<file path="config.mk">
export PLATFORM = asap7
export DESIGN_NAME = l1_window_accumulator
export DESIGN_NICKNAME = d
export VERILOG_FILES = /design/src/rtl/l1_window_accumulator_pkg.sv /design/src/rtl/l1_window_accumulator_mag.sv /design/src/rtl/l1_window_accumulator.sv
export SDC_FILE = /design/constraint.sdc
export NUM_CORES = 1
export LEC_CHECK = 0
export ABC_AREA = 1
export BUFFER_PORTS_ARGS = -buffer_cell BUFx2_ASAP7_75t_R
export CORE_MARGIN = 1
export CORE_UTILIZATION = 53
export CORNER = BC
export CTS_BUF_LIST = BUFx4_ASAP7_75t_R
export DETAILED_ROUTE_END_ITERATION = 7
export GPL_TIMING_DRIVEN = 0
export PLACE_DENSITY_LB_ADDON = 0.3
export SETUP_SLACK_MARGIN = 15.0
export SLEW_MARGIN = 25
export SYNTH_ARGS = -nofsm -noshare
export SYNTH_HDL_FRONTEND = slang
export SYNTH_HIERARCHICAL = 1
export SYNTH_MINIMUM_KEEP_SIZE = 0
export SYNTH_SLANG_ARGS = --single-unit
</file>
<file path="constraint.sdc">
# times in ps, capacitances in fF
create_clock -name clk -period 230 [get_ports clk]
set_input_delay 11.5 -clock clk [delete_from_list [all_inputs] [get_ports clk]]
set_output_delay 11.5 -clock clk [all_outputs]
set_load 2 [all_outputs]
</file>
<file path="src/rtl/l1_window_accumulator_pkg.sv">
// Shared types and width helpers for the L1 window accumulator.
// Holds the FSM state encoding and the result-width derivation.
package l1_window_accumulator_pkg;

    typedef enum logic {
        ST_ACCUM = 1'b0,
        ST_HOLD  = 1'b1
    } state_e;

    // Result width: M magnitudes of at most 2^(N-1) each fit in N + clog2(M) bits.
    function automatic int result_width(input int n, input int m);
        return n + $clog2(m);
    endfunction

    function automatic int count_width(input int m);
        return $clog2(m);
    endfunction

endpackage

</file>
<file path="src/rtl/l1_window_accumulator_mag.sv">
// Purely combinational two's-complement magnitude.
// The most negative input maps to 2^(N-1), which still fits in N unsigned bits.
module sample_magnitude #(
    parameter int N = 8
) (
    input  logic signed [N-1:0] sample_i,
    output logic        [N-1:0] mag_o
);

    always_comb begin
        if (sample_i[N-1]) begin
            mag_o = ~sample_i + 1'b1;
        end else begin
            mag_o = sample_i;
        end
    end

endmodule

</file>
<file path="src/rtl/l1_window_accumulator.sv">
// Accumulates the magnitudes of M accepted samples and presents the sum
// through a valid/ready output handshake; input stalls while a result is held.
module l1_window_accumulator
    import l1_window_accumulator_pkg::*;
#(
    parameter int N = 8,
    parameter int M = 4
) (
    input  logic                          clk,
    input  logic                          rst,
    input  logic                          clear,
    input  logic                          in_valid,
    output logic                          in_ready,
    input  logic signed [N-1:0]           sample,
    output logic                          out_valid,
    input  logic                          out_ready,
    output logic [result_width(N, M)-1:0] sum
);

    localparam int W     = result_width(N, M);
    localparam int CNT_W = count_width(M);
    localparam logic [CNT_W-1:0] LAST_CNT = CNT_W'(M - 1);

    state_e           state_q, state_d;
    logic [W-1:0]     acc_q, acc_d;
    logic [W-1:0]     sum_q, sum_d;
    logic [CNT_W-1:0] cnt_q, cnt_d;
    logic [N-1:0]     mag;
    logic [W-1:0]     mag_ext;
    logic             accept;
    logic             last;

    sample_magnitude #(.N(N)) u_mag (
        .sample_i (sample),
        .mag_o    (mag)
    );

    assign mag_ext = {{(W - N){1'b0}}, mag};
    // clear takes precedence over a sample offered in the same cycle
    assign accept  = (state_q == ST_ACCUM) && in_valid && !clear;
    assign last    = (cnt_q == LAST_CNT);

    always_ff @(posedge clk) begin
        if (rst) begin
            state_q <= ST_ACCUM;
            acc_q   <= '0;
            cnt_q   <= '0;
            sum_q   <= '0;
        end else begin
            state_q <= state_d;
            acc_q   <= acc_d;
            cnt_q   <= cnt_d;
            sum_q   <= sum_d;
        end
    end

    always_comb begin
        state_d = state_q;
        case (state_q)
            ST_ACCUM: if (accept && last) state_d = ST_HOLD;
            ST_HOLD:  if (out_ready)      state_d = ST_ACCUM;
            default:                      state_d = ST_ACCUM;
        endcase
    end

    always_comb begin
        acc_d = acc_q;
        cnt_d = cnt_q;
        sum_d = sum_q;
        if (state_q == ST_ACCUM) begin
            if (clear) begin
                acc_d = '0;
                cnt_d = '0;
            end else if (accept) begin
                if (last) begin
                    sum_d = acc_q + mag_ext;
                    acc_d = '0;
                    cnt_d = '0;
                end else begin
                    acc_d = acc_q + mag_ext;
                    cnt_d = cnt_q + 1'b1;
                end
            end
        end
    end

    always_comb begin
        in_ready  = (state_q == ST_ACCUM);
        out_valid = (state_q == ST_HOLD);
    end

    assign sum = sum_q;

endmodule

</file>
==> qor.yml, run 1 <==
yosys:
  ys_types: 30
  synth_comb_area_leader: "compound AO/OA/AOI/OAI gates"
  synth-xor-area-share_pct: 10.53
  synth-compound-area-share_pct: 26.14
  syn_nets: 235
  synth_seq_area_share_pct: 26.32
  syn_area_um2: 25.49
  yosysWarnings: 33
  synth_fa_ha_area_share_pct: 0.8009
  post-synth-top-area-fraction_pct: 26.32
  synth_simple_gate_area_share_pct: 25.46
  syn_avg_cell_area_um2: 0.1153
  synth_top_area_cell: "DFFHQNx1"
  synth-seq-cells: 23
  postSynthCellCount: 221
  ys_top_cells_by_area: "DFFHQNx1 26%, NAND2x1 9.3%, OA21x2 7.6%"
detailed_routing:
  drt_pre_antenna_iters: 2
  remaining_drc_errors: 0
  wl_per_cell_um: 1.237
  m4WireLength_um: 30
  num_vias: 1650
  wl_m2_um: 154
  wirelength_um: 371
  wl_m3_um: 176
  viasPerCell: 5.500
  dr.max_layer_used: "M5"
  antenna_left: 0
  drt_first_iter_violations: 12
final_layout:
  n_fill_cell: 293
  finalNetCount: 265
  syn2layout_area_growth_pct: 14.47
  drive_above_1_share_pct: 35.60
  stdcell_count: 300
  post-route-util_pct: 63.02
  diodes: 0
hold_path:
  hold_end: "out_valid$_SDFF_PP0_"
  hold_path_class: "input port to register"
  hold_depth: 4
  holdCritStartpoint: "out_ready"
global_routing:
  grt_pass1_vias: 1678
  grt_use_total_pct: 6.365
  grt_max_degree: 13
  grt_pass1_wl_um: 656
  gr-total-overflow: 0
cts:
  numCtsBuffers: 3
  htreeDepth: 1
  clk_latency_ps: 39
  clockBufferDepth: 2
  clkSlewWorstSetupHoldPaths_ps: 18
  cts_tree: "done"
  root_buffer: "BUFx4"
  cts.sinks: 23
die:
  coreArea_um2: 46.29
  ios: 25
  die_h_um: 8.934
  rows: 25
  initial_utilization_pct: 55.06
  die_area_um2: 79.82
  die_x_um: 8.934
pwr:
  p_leak_uw: 0.01904
  power_density_nw_per_um2: 13570
  fin_total_pwr_uw: 395.9
  ir_drop_mv: 2.939
critical_path:
  end_kind: "register"
  r2r_end: "acc_q[6]$_SDFFE_PP0P_"
  critPathRequiredTime_ps: 261
  worstReg2RegStart: "acc_q[1]$_SDFFE_PP0P_"
  r2r_slack_ps: 32
  critical_path_class: "register to register"
  rr_worst_depth: 9
  cp_data_arrival_time_ps: 229
  cp-start-kind: "register"
  cp_max_fo: 4
placed_design:
  portBuffers: 22
  dp_hpwl_um: 318.4
  place_inst: 293
  gp_congestion: 0.5021
timing:
  setup_viol: 0
  drv_slew: 0
  hold_viol: 0
  period_minus_slack_ps: 197.8
  worst-slew-pin-transition_ps: 52.35
  finalSetupTns_ps: 0
  rsz0062_at_grt: "false"
  slew_headroom_pct: 83.64
  min_period_over_period_pct: 86.02
  maxClockFrequency_ghz: 5.055
  skew_ps: 1.824
run_status:
  status: "complete, no violations"
flow_run:
  timing.max_cap.violations: 0
==> worst max-delay path, stage by stage, from the launching register on <==
cell	delay [ps]
DFFHQNx1	49
INVx2	16
FAx1	26
NOR2x1	16
OAI21x1	18
INVx2	7
NAND2x1	11
AND3x2	25
OAI21x1	9
AOI21x1	10
==> synth_stat cells, drive strengths merged <==
library cell  instances
AND2                  7
AND3                  3
AND4                  1
AO21                  8
AO22                  2
AOI21                16
BUF                   6
DFFHQN               23
FA                    1
INV                  47
NAND2                28
NOR2                 26
NOR3                  1
OA21                 19
OA211                 3
OAI21                12
OAI22                 1
OR2                   1
XNOR2                 4
XOR2                 12
==> state kept, by name, indices dropped and copies added, names as in the netlist <==
signal and cells:
sum 10, out_valid 1, acc_q 10, cnt_q 2
==> metal layers <==
layer / vias to the layer above / track usage, %
M5: 0 / 1.868
M4: 11 / 1.994
M3: 53 / 13.11
M2: 858 / 13.87
M1: 728 / -
M6: 0 / 0
M7: - / 0
==> area by class of cell <==
cell class              instances  area (µm²)  share of cell area, %
clock buffers                   4      0.4082                  1.399
inverters                      47       2.231                  7.646
flip-flops and latches         23       6.707                  22.99
repair buffers                 25       1.823                  6.247
multi-input cells             145       16.04                  54.97
plain buffers                   6      0.5103                  1.749
well taps                      50       1.458                  4.997
==> cell usage in the layout (no fill, tap or decap), types with 2 or more instances in the layout <==
cell type	count
AOI21x1	16
INVx1	39
DFFHQNx1	23
NAND2x1	27
OA211x2	3
AO22x1	2
XOR2x1	6
INVx3	2
AND2x4	2
INVx2	5
XNOR2x1	2
OA21x2	19
XNOR2x2	2
XOR2x2	6
NOR2x1	20
BUFx2	30
OAI21x1	12
AND2x2	5
NOR2x2	6
BUFx4	4
AND3x1	2
AO21x1	8
==> through the flow <==
step	hold slack, ps	setup WS (ps)	cell area (µm²)
after detailed placement	29.29	-0.8080	28.55
final	1.265	32.16	29.17
after floorplan	21.19	31.27	25.49
after global routing	3.010	24.26	29.17
after CTS	1.438	33.04	29.17
after global placement	29.14	0.6735	28.55
==> repair_timing <==
action	CTS	global route
hold endpoints to repair	8	0
setup buffers	0	0
gates resized for setup	0	0
hold buffers	3	0
==> power by group <==
| group | total, µW | switching [µW] | internal [µW] | leakage (µW) |
|---|---|---|---|---|
| clock | 87.3 | 45.5 | 41.7 | 0.000304 |
| sequential | 165 | 6.44 | 158 | 0.00378 |
| combinational | 144 | 80.7 | 63.0 | 0.0150 |
| total | 396 | 133 | 263 | 0.0190 |
==> worst max path at each step <==
| stage | from | end | cells after the start |
|---|---|---|---|
| final | acc_q[1]$_SDFFE_PP0P_ | acc_q[6]$_SDFFE_PP0P_ | 9 |
| after global routing | acc_q[0]$_SDFFE_PP0P_ | sum[6]$_SDFFE_PP0P_ | 9 |
| after CTS | acc_q[1]$_SDFFE_PP0P_ | sum[6]$_SDFFE_PP0P_ | 9 |
| after detailed placement | sample[0] | sum[6]$_SDFFE_PP0P_ | 13 |
| after global placement | sample[0] | sum[6]$_SDFFE_PP0P_ | 13 |
| after floorplan | sample[1] | sum[6]$_SDFFE_PP0P_ | 12 |
==> cells by family (layout without fill, tap and decap cells) <==
kind of cell,after synthesis,after routing
simple gates,67,67
compound gates,61,61
buf+inv,53,82
xor+xnor,16,16
fa+ha+maj,1,1
flops,23,23
(Power assumes the default switching activity.)
==> inputs of run 2 (changes only) <==
Settings changed: CAP_MARGIN set to 20.
Clock period 230 ps to 160 ps, I/O delays scaled along.
==> run 2 against run 1 <==
Against the previous run:
- the run now ends with negative setup slack unresolved
- count of clock-buffer cells in the layout did not move
- register-to-register slack got worse by 60 ps
- routed wire length rose by 12%
- worst hold slack got worse by 0.65 ps
==> qor.yml, run 2 (synthesis gave the netlist of run 1 again) <==
run_status:
  status: "complete, but fails checks"
  violations: "negative setup slack"
detailed_routing:
  drt_pre_antenna_iters: 2  # unchanged
  wl_per_cell_um: 1.301  # +5.2%
  wl_m3_um: 219  # +24%
  num_vias: 1798  # +9.0%
  wirelength_um: 415  # +12%
  antenna_left: 0  # unchanged
  viasPerCell: 5.636  # +2.5%
  drt_first_iter_violations: 19  # +7
  remaining_drc_errors: 0  # unchanged
  m4WireLength_um: 18  # -40%
  wl_m2_um: 158  # +2.6%
cts:
  clkSlewWorstSetupHoldPaths_ps: 19  # about the same
  numCtsBuffers: 3  # unchanged
  clk_latency_ps: 40  # about the same
  htreeDepth: 1  # unchanged
  cts.sinks: 23  # unchanged
  clockBufferDepth: 2  # unchanged
  cts_tree: "done"
  root_buffer: "BUFx4"
timing:
  skew_ps: 2.365  # +0.5406 ps
  drv_slew: 0  # unchanged
  maxClockFrequency_ghz: 5.312  # +5.1%
  slew_headroom_pct: 87.22  # +3.6 points
  finalSetupTns_ps: -267.2  # -267.2 ps
  min_period_over_period_pct: 117.7  # +32 points
  period_minus_slack_ps: 188.3  # -9.571 ps
  setup_viol: 15  # +15
  finalWorstSetupSlack_ps: -28.27  # -60.43 ps
  rsz0062_at_grt: "true"
  hold_viol: 0  # unchanged
  worst-slew-pin-transition_ps: 40.89  # -11.47 ps
die:
  ios: 25  # unchanged
  die_x_um: 8.934  # unchanged
  die_h_um: 8.934  # unchanged
  rows: 25  # unchanged
  die_area_um2: 79.82  # unchanged
  initial_utilization_pct: 55.06  # unchanged
  coreArea_um2: 46.29  # unchanged
final_layout:
  drive_above_1_share_pct: 43.87  # +8.3 points
  syn2layout_area_growth_pct: 25.23
  post-route-util_pct: 68.94  # +5.9 points
  finalNetCount: 284  # +7.2%
  design_area_um2: 31.92  # +9.4%
  final_cell_mix: "34 x INVx1, 29 x BUFx2, 25 x NAND2x1"
  layout_commonest_cell: "INVx1"
  diodes: 0  # unchanged
flow_run:
  timing.max_cap.violations: 0  # unchanged
critical_path:
  cp_data_arrival_time_ps: 219  # -10 ps
  end_kind: "register"
  critPathRequiredTime_ps: 191  # -70 ps
  crit_chain: "NOR2x2, FAx1, NOR2x1, OAI21x1, INVx2, NAND2x1, AND3x2, OAI21x1, AOI21x1"
  r2r_slack_ps: -28  # -60 ps
  worstReg2RegStart: "acc_q[0]$_SDFFE_PP0P_"
  rr_worst_depth: 9  # unchanged
  slowest_stage: "DFFHQNx1"
  crit_top_cell: "OAI21x1"
  cp_max_fo: 3  # -1
  cp-start-kind: "register"
  critical_path_class: "register to register"
  cp_slowest_stage_delay_ps: 47  # -2 ps
  r2r_end: "acc_q[6]$_SDFFE_PP0P_"
global_routing:
  grt_max_degree: 13  # unchanged
  grt_pass1_wl_um: 693  # +5.6%
  grt_use_total_pct: 6.686  # +0.32 points
  gr-total-overflow: 0  # unchanged
  grt_pass1_vias: 1738  # +3.6%
pwr:
  power_density_nw_per_um2: 18570  # +37%
  p_leak_uw: 0.02241  # +18%
  ir_drop_mv: 3.970  # +35%
  fin_total_pwr_uw: 592.7  # +50%
hold_path:
  hold_path_class: "input port to register"
  hold_end: "cnt_q[0]$_SDFFE_PP0P_"
  hold_depth: 3  # -1
  holdCritStartpoint: "in_valid"
placed_design:
  portBuffers: 22  # unchanged
  placed_cell_area_um2: 29.25  # +2.5%
  gp_congestion: 0.5118  # +1.9%
  dp_hpwl_um: 327.2  # +2.8%
  dpl_worst_slack_ps: -65.57  # -64.76 ps
run 2: per-layer routing:
metal  GRT usage, %  share of wire [%]  up-vias
M7                0                  0        -
M6                0                  0        0
M5            1.429                4.1        0
M4            1.836                4.3       23
M3            15.06                 53       53
M2            13.76                 38      959
M1                -                  -      763
run 2: final cells by class:
class	count	area, µm²
flip-flops and latches	23	6.721
clock buffers	4	0.4082
well taps	50	1.458
multi-input cells	145	16.33
repair buffers	44	3.587
inverters	47	2.639
fillers	263	14.38
plain buffers	6	0.7727
run 2: how the worst max path moves through the flow:
stage | from | endpoint | slack [ps] | depth (start not counted)
3_3_place_gp | sample[0] | sum[6]$_SDFFE_PP0P_ | -63 | 13
4_1_cts | acc_q[0]$_SDFFE_PP0P_ | acc_q[6]$_SDFFE_PP0P_ | -28 | 9
6_report | acc_q[0]$_SDFFE_PP0P_ | acc_q[6]$_SDFFE_PP0P_ | -28 | 9
3_5_place_dp | sample[0] | sum[6]$_SDFFE_PP0P_ | -66 | 13
5_1_grt | acc_q[0]$_SDFFE_PP0P_ | acc_q[6]$_SDFFE_PP0P_ | -36 | 9
2_1_floorplan | sample[7] | acc_q[5]$_SDFFE_PP0P_ | -32 | 11
run 2: worst max-delay path: cells and delay by family (launching register included):
family	cells	cell delay, ps
simple gates	4	63
flops	1	47
compound gates	3	36
fa+ha+maj	1	24
buf+inv	1	7
run 2: timing repair:
item,in CTS,in global routing
setup buffers,11,7
pin swaps,14,10
endpoints found under the setup margin,20,20
hold buffers,3,0
gates cloned,0,1
endpoints found under the hold margin,8,0
resized for setup,5,4
run 2: per-stage QoR:
| step | hold WS [ps] | cells |
|---|---|---|
| after floorplan | 19.05 | 221 |
| after detailed placement | 25.62 | 293 |
| after CTS | 0.3709 | 311 |
| after global routing | 0.1934 | 319 |
| after global placement | 25.21 | 293 |
| final | 0.6116 | 319 |
run 2: power breakdown:
part / internal [µW] / switching [µW] / total, µW
registers: 228 / 8.24 / 236
clock network: 60.0 / 65.4 / 125
logic: 106 / 125 / 231
total: 394 / 199 / 593
==> inputs of run 3 (changes only) <==
Settings changed: CTS_BUF_LIST BUFx4_ASAP7_75t_R to BUFx2_ASAP7_75t_R BUFx4_ASAP7_75t_R BUFx8_ASAP7_75t_R.
==> run 3 against run 2 <==
Against the previous run:
- the run still ends with negative setup slack unresolved
- power is 4.7% lower
- worst hold slack better by 1.9 ps
- setup slack worse by 2.9 ps
- core utilization is 0.72 points lower
- cell count is 0.94% lower
- cell area is 1.1% lower
- combinational power hardly changed
- highest routed layer unchanged
==> qor.yml, run 3 (synthesis gave the netlist of run 1 again) <==
timing:
  skew_ps: 3.542  # +1.177 ps
  slew_headroom_pct: 83.81  # -3.4 points
  hold_viol: 0  # unchanged
  maxClockFrequency_ghz: 5.230  # -1.5%
  drv_slew: 0  # unchanged
  min_period_over_period_pct: 119.5  # +1.8 points
  worst-slew-pin-transition_ps: 51.81  # +10.92 ps
  setup_viol: 15  # unchanged
  period_minus_slack_ps: 191.2  # +2.941 ps
  rsz0062_at_grt: "true"
  finalWorstSetupSlack_ps: -31.21  # -2.941 ps
global_routing:
  grt_use_total_pct: 6.769  # +0.083 points
  grt_pass1_vias: 1739  # +0.058%
  gr-total-overflow: 0  # unchanged
  grt_pass1_wl_um: 698  # +0.72%
  grt_max_degree: 13  # unchanged
cts:
  cts_tree: "done"
  root_buffer: "BUFx2"
  numCtsBuffers: 3  # unchanged
  clockBufferDepth: 2  # unchanged
  htreeDepth: 1  # unchanged
  clk_latency_ps: 36  # -4 ps
  clkSlewWorstSetupHoldPaths_ps: 29  # +10 ps
  cts.sinks: 23  # unchanged
die:
  ios: 25  # unchanged
  die_area_um2: 79.82  # unchanged
  coreArea_um2: 46.29  # unchanged
  die_x_um: 8.934  # unchanged
  rows: 25  # unchanged
  die_h_um: 8.934  # unchanged
  initial_utilization_pct: 55.06  # unchanged
critical_path:
  crit_chain: "NOR2x2, FAx1, NOR2x1, OAI21x1, INVx2, NAND2x1, AND3x2, OAI21x1, AOI21x1"
  cp_max_fo: 3  # unchanged
  cp_slowest_stage_delay_ps: 49  # +2 ps
  cp-start-kind: "register"
  end_kind: "register"
  cp_data_arrival_time_ps: 217  # -2 ps
  slowest_stage: "DFFHQNx1"
  critPathRequiredTime_ps: 186  # -5 ps
  crit_top_cell: "OAI21x1"
  critical_path_class: "register to register"
pwr:
  ir_drop_mv: 3.847  # -3.1%
  fin_total_pwr_uw: 564.9  # -4.7%
  power_density_nw_per_um2: 17890  # -3.7%
  p_leak_uw: 0.02213  # -1.2%
detailed_routing:
  drt_first_iter_violations: 18  # -1
  m4WireLength_um: 18  # unchanged
  num_vias: 1770  # -1.6%
  wl_per_cell_um: 1.297  # -0.27%
  remaining_drc_errors: 0  # unchanged
  drt_pre_antenna_iters: 2  # unchanged
  wl_m3_um: 221  # +0.91%
  dr.max_layer_used: "M5"
  antenna_left: 0  # unchanged
  wirelength_um: 410  # -1.2%
  wl_m2_um: 153  # -3.2%
  viasPerCell: 5.601  # -0.62%
placed_design:
  placed_cell_area_um2: 29.25  # unchanged
  portBuffers: 22  # unchanged
  dp_hpwl_um: 327.2  # unchanged
  gp_congestion: 0.5118  # unchanged
final_layout:
  diodes: 0  # unchanged
  layout_commonest_cell: "INVx1"
  syn2layout_area_growth_pct: 23.91
  final_cell_mix: "35 x INVx1, 30 x BUFx2, 25 x NAND2x1"
  design_area_um2: 31.58  # -1.1%
  drive_above_1_share_pct: 42.86  # -1.0 points
  finalNetCount: 281  # -1.1%
run_status:
  status: "complete, but fails checks"
  violations: "negative setup slack"
flow_run:
  timing.max_cap.violations: 0  # unchanged
hold_path:
  hold_path_class: "input port to register"
-- run 3: final timing paths --
check / cells past startpoint / slack (ps) / start / to
setup / recovery: 9 / -31 / acc_q[0]$_SDFFE_PP0P_ / acc_q[6]$_SDFFE_PP0P_
hold / removal: 3 / 2 / in_valid / cnt_q[0]$_SDFFE_PP0P_
setup reg to reg: 9 / -31 / acc_q[0]$_SDFFE_PP0P_ / acc_q[6]$_SDFFE_PP0P_
hold reg to reg: 2 / 46 / sum[9]$_SDFFE_PP0P_ / sum[9]$_SDFFE_PP0P_
-- run 3: cell type report --
class | count | area, µm²
Timing Repair Buffer | 41 | 3.485
Fill cell | 263 | 14.71
Inverter | 47 | 2.624
Sequential cell | 23 | 6.721
Multi-Input combinational cell | 145 | 16.23
Clock buffer | 4 | 0.2916
Buffer | 6 | 0.7727
Tap cell | 50 | 1.458
-- run 3: per-stage QoR --
step	instances	TNS, ps	setup slack (ps)	hold slack [ps]	utilization [%]
6_report	316	-303.0	-31.21	2.499	68.22
5_1_grt	316	-406.1	-39.22	1.893	68.22
4_1_cts	313	-234.5	-30.53	1.628	67.28
3_5_place_dp	293	-849.6	-65.57	25.62	63.18
3_3_place_gp	293	-823.4	-63.18	25.21	63.18
2_1_floorplan	221	-321.0	-31.98	19.05	-
-- run 3: layer usage --
layer / track usage (%) / vias to the layer above
M4: 1.836 / 22
M5: 1.593 / 0
M7: 0 / -
M2: 13.90 / 938
M6: 0 / 0
M3: 15.18 / 53
M1: - / 757
-- run 3: what timing repair did --
item                                    4_1_cts  5_1_grt
pin swaps                                    16       12
setup buffers                                13        3
endpoints found under the hold margin         8        0
hold buffers                                  3        0
gates cloned                                  0        0
resized for setup                             7        4
endpoints found under the setup margin       20       21
-- run 3: power by group --
part | total [µW] | internal, µW | switching (µW)
Clock | 97.9 | 33.6 | 64.3
Sequential | 236 | 227 | 8.29
Combinational | 231 | 107 | 125
Total | 565 | 368 | 197
-- run 3: worst max-delay path, delay by kind of cell (launching register included) --
kind	cells	cell delay, ps
AO/OA/AOI/OAI	3	36
AND/OR/NAND/NOR	4	63
adder cells (fa/ha/maj)	1	24
flip-flops	1	49
buffers and inverters	1	7
